==> src/rtl/tilemap_write_scheduler.sv <==
// Tilemap port-B write scheduler: arbitrates single-tile writes from game logic
// and the CPU, packs 8-bit tile IDs into 32-bit words via byte enables, and
// runs a whole-map fill engine that takes over the port once the pipeline drains.
module tilemap_write_scheduler #(
    parameter int MAP_WIDTH  = 40,
    parameter int MAP_HEIGHT = 30,
    parameter int MAP_WORDS  = MAP_WIDTH * MAP_HEIGHT / 4
) (
    input  logic        clk,
    input  logic        reset,
    input  logic        ga_valid,
    output logic        ga_ready,
    input  logic [5:0]  ga_x,
    input  logic [4:0]  ga_y,
    input  logic [7:0]  ga_tile,
    input  logic        cpu_valid,
    output logic        cpu_ready,
    input  logic [5:0]  cpu_x,
    input  logic [4:0]  cpu_y,
    input  logic [7:0]  cpu_tile,
    input  logic        fill_start,
    input  logic [7:0]  fill_tile,
    output logic        fill_busy,
    output logic        fill_done,
    output logic        oob_err,
    output logic        bram_en,
    output logic [3:0]  bram_we,
    output logic [10:0] bram_addr,
    output logic [31:0] bram_din
);

    localparam int CNT_W = $clog2(MAP_WORDS + 1);

    typedef enum logic {S_IDLE = 1'b0, S_FILL = 1'b1} state_t;

    state_t             state_q;
    logic               ptr_q;          // 0: game logic has priority, 1: CPU
    logic [CNT_W-1:0]   cnt_q;
    logic [7:0]         fill_tile_q;
    logic               fill_busy_q;
    logic               fill_done_q;
    logic               oob_err_q;
    logic               bram_en_q;
    logic [3:0]         bram_we_q;
    logic [10:0]        bram_addr_q;
    logic [31:0]        bram_din_q;

    logic               s1_vld_q;
    logic [5:0]         s1_x_q;
    logic [4:0]         s1_y_q;
    logic [7:0]         s1_tile_q;
    logic               s2_vld_q;
    logic [10:0]        s2_idx_q;
    logic               s2_oob_q;
    logic [7:0]         s2_tile_q;

    logic               idle;
    logic               grant_ga;
    logic               grant_cpu;
    logic               accept;
    logic [5:0]         sel_x_d;
    logic [4:0]         sel_y_d;
    logic [7:0]         sel_tile_d;
    logic [10:0]        idx_d;
    logic               oob_d;

    // Fill requests pre-empt same-cycle single requests; contention follows the pointer.
    assign idle       = (state_q == S_IDLE);
    assign grant_ga   = ga_valid && (!cpu_valid || !ptr_q);
    assign grant_cpu  = cpu_valid && (!ga_valid || ptr_q);
    assign ga_ready   = idle && !fill_start && grant_ga;
    assign cpu_ready  = idle && !fill_start && grant_cpu;
    assign accept     = ga_ready || cpu_ready;

    assign sel_x_d    = ga_ready ? ga_x : cpu_x;
    assign sel_y_d    = ga_ready ? ga_y : cpu_y;
    assign sel_tile_d = ga_ready ? ga_tile : cpu_tile;

    // Index wraps harmlessly for out-of-range coordinates; the oob flag suppresses the write.
    assign idx_d = 11'(s1_y_q) * 11'(MAP_WIDTH) + 11'(s1_x_q);
    assign oob_d = (s1_x_q >= 6'(MAP_WIDTH)) || (s1_y_q >= 5'(MAP_HEIGHT));

    assign fill_busy = fill_busy_q;
    assign fill_done = fill_done_q;
    assign oob_err   = oob_err_q;
    assign bram_en   = bram_en_q;
    assign bram_we   = bram_we_q;
    assign bram_addr = bram_addr_q;
    assign bram_din  = bram_din_q;

    // Pipeline payload registers; contents are meaningless unless the matching valid is set.
    always_ff @(posedge clk) begin
        if (accept) begin
            s1_x_q    <= sel_x_d;
            s1_y_q    <= sel_y_d;
            s1_tile_q <= sel_tile_d;
        end
        s2_idx_q  <= idx_d;
        s2_oob_q  <= oob_d;
        s2_tile_q <= s1_tile_q;
        if (idle && fill_start) begin
            fill_tile_q <= fill_tile;
        end
    end

    // Control FSM, pipeline valids, arbiter pointer and registered port-B outputs.
    always_ff @(posedge clk or negedge reset) begin
        if (!reset) begin
            state_q     <= S_IDLE;
            ptr_q       <= 1'b0;
            cnt_q       <= '0;
            s1_vld_q    <= 1'b0;
            s2_vld_q    <= 1'b0;
            fill_busy_q <= 1'b0;
            fill_done_q <= 1'b0;
            oob_err_q   <= 1'b0;
            bram_en_q   <= 1'b0;
            bram_we_q   <= 4'h0;
            bram_addr_q <= '0;
            bram_din_q  <= '0;
        end else begin
            bram_en_q   <= 1'b0;
            bram_we_q   <= 4'h0;
            bram_addr_q <= '0;
            bram_din_q  <= '0;
            oob_err_q   <= 1'b0;
            fill_done_q <= 1'b0;

            s1_vld_q <= accept;
            s2_vld_q <= s1_vld_q;
            if (accept) begin
                ptr_q <= ga_ready;
            end

            if (s2_vld_q) begin
                if (s2_oob_q) begin
                    oob_err_q <= 1'b1;
                end else begin
                    bram_en_q   <= 1'b1;
                    bram_we_q   <= 4'b0001 << s2_idx_q[1:0];
                    bram_addr_q <= {2'b00, s2_idx_q[10:2]};
                    bram_din_q  <= {4{s2_tile_q}};
                end
            end

            case (state_q)
                S_IDLE: begin
                    if (fill_start) begin
                        state_q <= S_FILL;
                        cnt_q   <= '0;
                    end
                end
                S_FILL: begin
                    // The first FILL cycle only raises busy; that gap lets the last
                    // single write leave the pipeline before word 0 is issued.
                    if (fill_busy_q && (cnt_q == CNT_W'(MAP_WORDS))) begin
                        state_q     <= S_IDLE;
                        fill_busy_q <= 1'b0;
                        fill_done_q <= 1'b1;
                    end else begin
                        fill_busy_q <= 1'b1;
                        if (fill_busy_q) begin
                            bram_en_q   <= 1'b1;
                            bram_we_q   <= 4'hF;
                            bram_addr_q <= 11'(cnt_q);
                            bram_din_q  <= {4{fill_tile_q}};
                            cnt_q       <= cnt_q + 1'b1;
                        end
                    end
                end
                default: state_q <= S_IDLE;
            endcase
        end
    end

endmodule

==> config.mk <==
export PLATFORM = asap7
export DESIGN_NAME = tilemap_write_scheduler
export DESIGN_NICKNAME = d
export VERILOG_FILES = /design/src/rtl/tilemap_write_scheduler.sv
export SDC_FILE = /design/constraint.sdc
export NUM_CORES = 1
export LEC_CHECK = 0
export BUFFER_PORTS_ARGS = -buffer_cell BUFx2_ASAP7_75t_R
export CORE_ASPECT_RATIO = 1.25
export CORE_MARGIN = 1
export CORE_UTILIZATION = 50
export CORNER = BC
export CTS_BUF_LIST = BUFx4_ASAP7_75t_R BUFx8_ASAP7_75t_R
export CTS_CLUSTER_SIZE = 28
export DETAILED_ROUTE_END_ITERATION = 10
export PLACE_DENSITY = 0.79
export SYNTH_ARGS = -nofsm -noshare
export SYNTH_HDL_FRONTEND = slang
export SYNTH_SLANG_ARGS = --single-unit
==> constraint.sdc <==
# times in ps, capacitances in fF
create_clock -name clk -period 570 [get_ports clk]
set_input_delay 0 -clock clk [delete_from_list [all_inputs] [get_ports clk]]
set_output_delay 0 -clock clk [all_outputs]
set_load 1 [all_outputs]
==> results.tsv, run 1 <==
stage	metric	value	unit
run_status	status	complete, no violations	
clock_network	clock_path_buffers	2	
setup_path	r2r_start	state_q	
global_route	grt_max_degree	42	
die	die_x	11.4	um
timing	tightest_slew	254	ps
min_path	hp-start	fill_tile[7]	
clock_network	clkTransAtPathRegs	20	ps
yosys	ys.flop_type	DFFHQNx1	
yosys	yosys_warnings	1	
layout	num-nets-final	661	
layout	multi_input_area	21.1	sq um
layout	num_antenna_cells	0	
die	rows	43	
setup_path	crit_type	reg2out	
place	pre_cts_slack	290	ps
global_route	grt_util_all_layers	8.50	%
place	dp_hpwl	717	um
routing	ant_nets	0	
yosys	synthTopCellsByCount	INVx1, DFFHQNx1, DFFASRHQNx1	
layout	drive_above_1_share	45.8	%
place	gp_congestion	0.560	
clock_network	cts_resized	0	
layout	num-fill-cells	526	
setup_path	required	570	ps
power	p_leak	0.0465	uW
routing	firstDrtPassIters	5	
die	initial_utilization	51.0	%
die	die_area	158	sq um
timing	setup_ws	272	ps
clock_network	cts_setup_buffers	0	
routing	wl_per_cell	1.55	um
setup_path	critPathLaunchType	register	
yosys	syn_area	55.7	sq um
min_path	worstHoldPathCells	5	
yosys	yosysMostFrequentCell	INVx1	
timing	fin_skew	3.72	ps
die	ios	104	
global_route	grt_pass1_wl	1780	um
layout	syn_to_final_growth	31.9	%
yosys	async_flop_share	44.7	%
place	port_buffers	101	
clock_network	cts_max_level	3	
timing	hold_viol	0	
timing	rsz0062_at_grt	no	
routing	route.vias.total	4121	
power	ir_drop	2340	uV
yosys	yosysTopAreaCell	DFFASRHQNx1	
layout	register_area	28.1	sq um
clock_network	clock-root-buffer	BUFx4	
clock_network	cts_made_buffers	9	
yosys	syn_inst	388	
routing	drt-total-wl	1080	um
routing	remaining_drc_errors	0	
routing	drt_iter0_markers	122	
yosys	synth.distinct_cells	34	
setup_path	max_stage_delay	74	ps
clock_network	clock_latency	48	ps
setup_path	critPathLaunch	state_q	
setup_path	worst-endpoint-arrival	298	ps
yosys	synth_seq_area_share	50.5	%
yosys	yosys-top-cells-area	DFFASRHQNx1, DFFHQNx1, NOR2x1	
die	die_y	13.8	um
timing	fin_crit_sh	52.3	%
setup_path	cp-end-kind	primary output	
yosys	syn_area_per_cell	0.143	sq um
timing	slew_violations	0	
timing	setup_viol	0	
power	power.total	362	uW
timing	clock.fmax	3350	MHz
yosys	synth_top_area_share	25.9	%
power	powerDensity	4940	nW/um^2
routing	via_per_inst	5.91	
timing	finalSetupTns	0	ps
clock_network	cts_tree	built	
setup_path	path_max_fanout	21	
global_route	grt_pass1_vias	4113	
global_route	gr-total-overflow	0	
yosys	synth_seq_cells	85	
min_path	hold_class	in2reg	
job	max_cap_violations	0	
clock_network	cts_sinks	85	
timing	min_period	298	ps
die	coreArea	109	sq um
timing	maxSlewHeadroom	20.5	%
setup_path	slowest_stage	DFFASRHQNx1	
clock_network	ctsHoldBuffers	109	
setup_path	rr_worst_depth	4	
setup_path	path_cells	OA211x2, NAND2x1, INVx1, BUFx2	
-- worst max-delay path, delay by kind of cell (launching register included) --
family,cells,cell delay (ps)
DFF,1,74
and+or+nand+nor,1,64
AOI/OAI and AO/OA,1,63
buffers and inverters,2,44
-- flip-flops by register name (all words and copies together), names as in the netlist, 4 cells and up --
name and flops:
bram_din 8, s1_x_q 6, s1_tile_q 8, s2_idx_q 11
cnt_q 9, bram_addr 9, s2_tile_q 8, fill_tile_q 8
bram_we 4, s1_y_q 5
-- area by class of cell --
type	count	area share [%]
inverter	58	3.46
sequential	85	38.3
tap	86	3.42
tie	40	2.38
clock inverter	3	0.357
clock buffer	13	1.91
timing repair buffer	216	21.4
multi-input combinational	196	28.7
-- placed cells by master, fill, tap and decap left out, drive strengths merged, types with 3 or more instances in the layout --
cell type,Yosys,final
FA,4,4
NAND2,16,16
OA211,8,8
AO21,16,16
XNOR2,4,4
MAJ,3,3
NOR2,32,32
INV,58,61
AO221,17,17
DFFHQN,47,47
OR3,22,22
AOI21,4,4
BUF,47,229
TIEHI,1,38
AND2,3,3
OR4,4,4
AND3,7,7
DFFASRHQN,38,38
XOR2,3,3
OAI21,21,21
OA21,22,22
-- stage by stage --
| stage | cell area, sq um | cells | utilization [%] | hold WS [ps] |
|---|---|---|---|---|
| after floorplan | 57.3 | 426 | - | -16.9 |
| after global placement | 63.4 | 566 | 58.1 | 15.5 |
| after detailed placement | 63.4 | 566 | 58.1 | 15.7 |
| after CTS | 73.0 | 691 | 66.9 | 0.0734 |
| after global routing | 73.4 | 697 | 67.3 | -0.0464 |
| final | 73.4 | 697 | 67.3 | 0.160 |
-- metal layers --
| metal | vias to the layer above | track usage [%] | wire, um |
|---|---|---|---|
| M7 | - | 0 | 0 |
| M6 | 0 | 0 | 0 |
| M5 | 0 | 3.43 | 57 |
| M4 | 69 | 3.30 | 109 |
| M3 | 286 | 18.5 | 562 |
| M2 | 2132 | 16.3 | 349 |
| M1 | 1634 | - | - |
-- power by group --
group | internal (uW) | switching [uW] | leakage [uW] | total, uW
combinational | 15.9 | 11.1 | 0.0345 | 27.1
sequential | 199 | 0 | 0.0107 | 199
clock | 61.2 | 75.4 | 0.00126 | 137
-- final timing paths --
| kind | end | slack, ps |
|---|---|---|
| worst max-delay path | ga_ready | 272 |
| worst min-delay path | fill_tile_q[7] | 0.2 |
| worst max register to register | s1_tile_q[3] | 274 |
| worst min register to register | s2_tile_q[5] | 30 |
| max in group asynchronous | bram_en | 537 |
| min in group asynchronous | bram_addr[7] | 3 |
-- kinds of logic after synthesis --
logic type / after synthesis / synth area share [%]
XOR/XNOR: 7 / 2.04
other: 2 / 0.157
adder cells (fa/ha/maj): 7 / 2.17
AO/OA/AOI/OAI: 90 / 18.5
buffers and inverters: 105 / 11.4
AND/OR/NAND/NOR: 92 / 15.2
flip-flops: 85 / 50.5
Power figures use the tool's default switching activity.
==> run 2: changes to the inputs <==
Clock period 570 ps to 310 ps, I/O delays scaled along.
==> run 2 against run 1 <==
Against the previous run:
- utilization is 1.3 points higher
- sequential cell count stayed put
- power is 83% higher
- hold slack better by 0.51 ps
- largest power group unchanged
==> results.tsv, run 2 (synthesized netlist as in run 1, its figures left out) <==
stage	metric	value	unit
setup_path	worstSetupPathDepth	6	
power	ir_drop	3890	uV
clock_network	cts_sinks	85	
place	port_buffers	101	
clock_network	cts_resized	0	
global_route	grt_pass1_wl	1810	um
power	power.switching	157	uW
setup_path	critPathLaunchType	register	
global_route	grt_pass1_vias	4043	
power	p_seq_share	55.0	%
setup_path	worst-endpoint-arrival	318	ps
setup_path	cp-end-kind	register	
min_path	hold_class	in2async	
setup_path	max_stage_delay	81	ps
setup_path	crit_type	reg2reg	
timing	min_period	271	ps
setup_path	path_cells	NOR2x1, FAx1, OR2x2, OA211x2, OR4x1, OA211x2	
power	pwr-share-clk	36.9	%
timing	tightest_slew	128	ps
job	max_cap_violations	0	
clock_network	clock-root-buffer	BUFx4	
routing	firstDrtPassIters	4	
setup_path	reg2reg_slack	39	ps
layout	largest_reg_flops	11	
power	p_leak	0.0478	uW
setup_path	slowest_stage	FAx1	
place	pre_cts_slack	36.1	ps
routing	drt_iter0_markers	115	
setup_path	r2r_start	s1_y_q[0]	
clock_network	cts_made_buffers	9	
timing	fin_crit_sh	87.3	%
layout	layout_commonest_cell	BUFx2	
setup_path	required	357	ps
setup_path	critPathTopFamily	adder cells	
timing	clock.fmax	3690	MHz
routing	wl_per_cell	1.57	um
global_route	grt_max_degree	42	
setup_path	worstReg2RegEnd	s2_idx_q[9]	
die	die_y	13.8	um
die	die_x	11.4	um
timing	slew_violations	0	
die	ios	104	
routing	drt-total-wl	1130	um
setup_path	path_max_fanout	7	
power	pwr-share-comb	8.1	%
timing	maxSlewHeadroom	59.9	%
timing	setup_ws	39.3	ps
clock_network	cts_setup_buffers	0	
layout	num-nets-final	681	
layout	layout_common_cells	BUFx2, INVx1, DFFHQNx1, DFFASRHQNx1, TIEHIx1	
run_status	status	complete, no violations	
clock_network	ctsHoldBuffers	118	
clock_network	cts_tree	built	
routing	via_per_inst	5.87	
routing	route.vias.total	4206	
timing	setup_viol	0	
setup_path	crit_buf_inv	0	
layout	drive_above_1_share	47.4	%
clock_network	cts_max_level	3	
layout	num_antenna_cells	0	
die	rows	43	
place	gp_congestion	0.546	
die	die_area	158	sq um
clock_network	clkTransAtPathRegs	18	ps
routing	remaining_drc_errors	0	
setup_path	rr_worst_depth	6	
timing	hold_viol	0	
layout	largest-register	s2_idx_q	
place	dp_hpwl	714	um
power	powerDensity	8880	nW/um^2
die	initial_utilization	51.0	%
timing	rsz0062_at_grt	no	
setup_path	crit_top_cell	OA211x2	
global_route	grt_util_all_layers	8.69	%
setup_path	cp-endpoint	s2_idx_q[9]	
layout	syn_to_final_growth	34.5	%
setup_path	critPathLaunch	s1_y_q[0]	
routing	ant_nets	0	
timing	fin_skew	3.36	ps
power	p_int	508	uW
die	coreArea	109	sq um
clock_network	clock_latency	48	ps
global_route	gr-total-overflow	0	
clock_network	clock_path_buffers	2	
timing	finalSetupTns	0	ps
power	swShare	23.6	%
## run 2: cell types whose count changed in the layout (fill, tap and decap cells not counted), sizes merged
cell,change
BUF,+20
## run 2: worst min path at each step
| stage | from | endpoint | slack (ps) | cells after the start |
|---|---|---|---|---|
| after floorplan | reset | bram_addr[0] | -17 | 0 |
| after global placement | fill_tile[4] | fill_tile_q[4] | 15 | 2 |
| after detailed placement | fill_tile[3] | fill_tile_q[3] | 16 | 2 |
| after CTS | fill_tile[0] | fill_tile_q[0] | -0.6 | 5 |
| after global routing | ga_y[1] | s1_y_q[1] | 0.06 | 5 |
| final | reset | cnt_q[5] | 0.7 | 4 |
## run 2: routing by layer
layer | vias to the layer above | global-route usage, % | wire length [um]
M2 | 2203 | 17.1 | 378
M1 | 1674 | - | -
M4 | 61 | 2.90 | 97
M5 | 0 | 4.07 | 57
M7 | - | 0 | 0
M6 | 0 | 0 | 0
M3 | 268 | 18.5 | 595
## run 2: power groups by stage
stage / Combinational, uW / Sequential [uW] / Clock, uW
6_report: 53.6 / 366 / 246
5_1_grt: 56.1 / 365 / 258
4_1_cts: 48.9 / 366 / 246
3_5_place_dp: 24.9 / 379 / 0
3_3_place_gp: 24.7 / 379 / 0
2_1_floorplan: 7.32 / 379 / 0
## run 2: worst reg2reg max path, stage by stage, from the launching register on
cell,delay (ps)
DFFHQNx1,60
NOR2x1,20
FAx1,81
OR2x2,35
OA211x2,23
OR4x1,25
OA211x2,26
## run 2: area by class of cell
type,count,area (sq um)
Fill cell,533,34.2
Sequential cell,85,28.1
Multi-Input combinational cell,196,21.1
Timing Repair Buffer,236,17.3
Inverter,58,2.54
Tap cell,86,2.51
Tie cell,40,1.75
Clock buffer,13,1.40
Clock inverter,3,0.190
## run 2: per-stage QoR
step | hold WS, ps | total power (uW) | std cells | cell area (sq um) | util [%]
2_1_floorplan | -16.9 | 386 | 426 | 57.3 | -
5_1_grt | 0.0574 | 680 | 717 | 74.9 | 68.6
3_3_place_gp | 15.5 | 404 | 570 | 63.7 | 58.4
4_1_cts | -0.556 | 660 | 704 | 73.9 | 67.7
3_5_place_dp | 15.8 | 404 | 570 | 63.7 | 58.4
6_report | 0.673 | 665 | 717 | 74.9 | 68.6
==> run 3: changes to the inputs <==
Settings changed: CORE_ASPECT_RATIO 1.25 to 0.9, HOLD_SLACK_MARGIN from default to 10.0.
==> run 3 against run 2 <==
Against the previous run:
- power shrank 0.36%
- critical path depth stayed put
- final cell count is 2.0% higher
- maximum frequency is 0.33% lower
- first-iteration DRC count is 30% lower
- clock power shrank 2%
- non-clock buffer count rose by 28
- sequential share of layout area down 0.78 points
- die area fell by 0.12%
- register-to-register slack barely moved
- routed wire length rose by 3.5%
- largest cell class unchanged
- highest routed layer unchanged
==> results.tsv, run 3 (synthesized netlist as in run 1, its figures left out) <==
stage	metric	value	unit
run_status	status	complete, no violations	
clock_network	cts_made_buffers	9	
layout	num-nets-final	709	
die	die_x	13.1	um
die	die_y	12.0	um
setup_path	path_cells	INVx1, FAx1, OR2x2, OA211x2, OR4x1, OA211x2	
setup_path	worst-endpoint-arrival	318	ps
setup_path	path_max_fanout	5	
routing	remaining_drc_errors	0	
routing	via_per_inst	5.93	
routing	drt_iter0_markers	81	
die	initial_utilization	51.7	%
clock_network	clock_latency	48	ps
layout	syn_to_final_growth	37.3	%
timing	maxSlewHeadroom	62.5	%
timing	rsz0062_at_grt	no	
min_path	hp-start	fill_tile[4]	
routing	firstDrtPassIters	3	
global_route	grt_pass1_wl	1810	um
global_route	grt_util_all_layers	8.59	%
setup_path	crit_type	reg2reg	
timing	clock.fmax	3680	MHz
layout	design_area	76.4	sq um
job	max_cap_violations	0	
routing	route.vias.total	4334	
setup_path	crit_top_cell	OA211x2	
routing	wl_per_cell	1.60	um
clock_network	cts_max_level	3	
place	placed_cell_area	63.3	sq um
die	rows	36	
die	coreArea	108	sq um
power	ir_drop	4550	uV
setup_path	slowest_stage	FAx1	
layout	num_antenna_cells	0	
routing	ant_nets	0	
setup_path	critPathTopFamily	adder cells	
setup_path	reg2reg_slack	38	ps
setup_path	cp-end-kind	register	
clock_network	cts_sinks	85	
clock_network	clock-root-buffer	BUFx4	
routing	m2Wirelength	396	um
setup_path	critPathLaunchType	register	
clock_network	clock_path_buffers	2	
routing	wl_m3	605	um
place	dp_hpwl	721	um
setup_path	crit_buf_inv	1	
setup_path	required	356	ps
routing	wl_m4	113	um
place	port_buffers	101	
layout	layout_common_cells	BUFx2, INVx1, DFFHQNx1, DFFASRHQNx1, TIEHIx1	
layout	layout_commonest_cell	BUFx2	
timing	hold_viol	0	
min_path	hold_end	fill_tile_q[4]	
global_route	gr-total-overflow	0	
layout	largest_reg_flops	11	
clock_network	cts_setup_buffers	0	
timing	fin_skew	3.36	ps
timing	setup_viol	0	
clock_network	clkTransAtPathRegs	24	ps
clock_network	cts_resized	0	
power	powerDensity	8670	nW/um^2
clock_network	ctsHoldBuffers	115	
layout	drive_above_1_share	49.8	%
layout	largest-register	s2_idx_q	
clock_network	cts_tree	built	
setup_path	rr_worst_depth	6	
global_route	grt_max_degree	42	
setup_path	r2r_start	s1_y_q[3]	
timing	tightest_slew	120	ps
min_path	worstHoldPathCells	6	
global_route	grt_pass1_vias	4016	
routing	top_layer_used	M5	
min_path	hold_class	in2reg	
timing	fin_crit_sh	87.6	%
timing	finalSetupTns	0	ps
die	ios	104	
routing	drt-total-wl	1170	um
timing	slew_violations	0	
power	p_leak	0.0500	uW
setup_path	max_stage_delay	82	ps
die	die_area	158	sq um
place	gp_congestion	0.535	
timing	min_period	272	ps
setup_path	worstReg2RegEnd	s2_idx_q[9]	
## run 3: cell types whose count changed in the layout (fill, tap and decap cells not counted)
cell / previous run / this run
BUFx2: 232 / 260
BUFx4: 12 / 9
INVx2: 0 / 2
INVx3: 2 / 0
INVx4: 0 / 2
INVx6: 0 / 2
BUFx8: 1 / 0
INVx1: 59 / 58
INVx5: 0 / 1
## run 3: report_power, final
| group | switching [uW] | internal [uW] |
|---|---|---|
| clock | 157 | 84.6 |
| sequential | 0 | 365 |
| combinational | 22.5 | 33.9 |
| total | 179 | 483 |
## run 3: through the flow
step,hold slack (ps),setup slack (ps),util [%],std cells,total power [uW]
detailed placement,15.6,36.5,58.8,556,404
global route,11.5,30.9,71.0,731,676
global placement,15.5,46.1,58.8,556,404
finish,11.9,38.4,71.0,731,663
floorplan,-16.9,56.8,-,426,386
CTS,-13.0,39.2,68.1,687,653
## run 3: layout make-up
class                           instances  area, sq um
Fill cell                             485         31.2
Sequential cell                        85         28.1
Multi-Input combinational cell        196         21.1
Timing Repair Buffer                  264         19.3
Inverter                               58         2.54
Tap cell                               72         2.10
Tie cell                               40         1.75
Clock buffer                            9        0.919
Clock inverter                          7        0.627
## run 3: layer usage
layer	GRT usage, %	vias to the layer above
M1	-	1731
M2	18.0	2251
M3	17.5	293
M4	2.98	59
M5	3.51	0
M6	0	0
M7	0	-
## run 3: worst max-delay path by stage
stage / end / startpoint / cells past startpoint
after detailed placement: s2_idx_q[9] / s1_y_q[0] / 6
after CTS: s2_idx_q[9] / s1_y_q[0] / 6
after global routing: s2_idx_q[9] / s1_y_q[3] / 6
after floorplan: s2_idx_q[9] / s1_y_q[3] / 6
final: s2_idx_q[9] / s1_y_q[3] / 6
after global placement: s2_idx_q[9] / s1_y_q[0] / 6
## run 3: tightest hold or removal path, stage by stage
cell	delay, ps
BUFx2	10
BUFx2	12
BUFx2	12
BUFx2	13
AO21x1	14
BUFx2	13
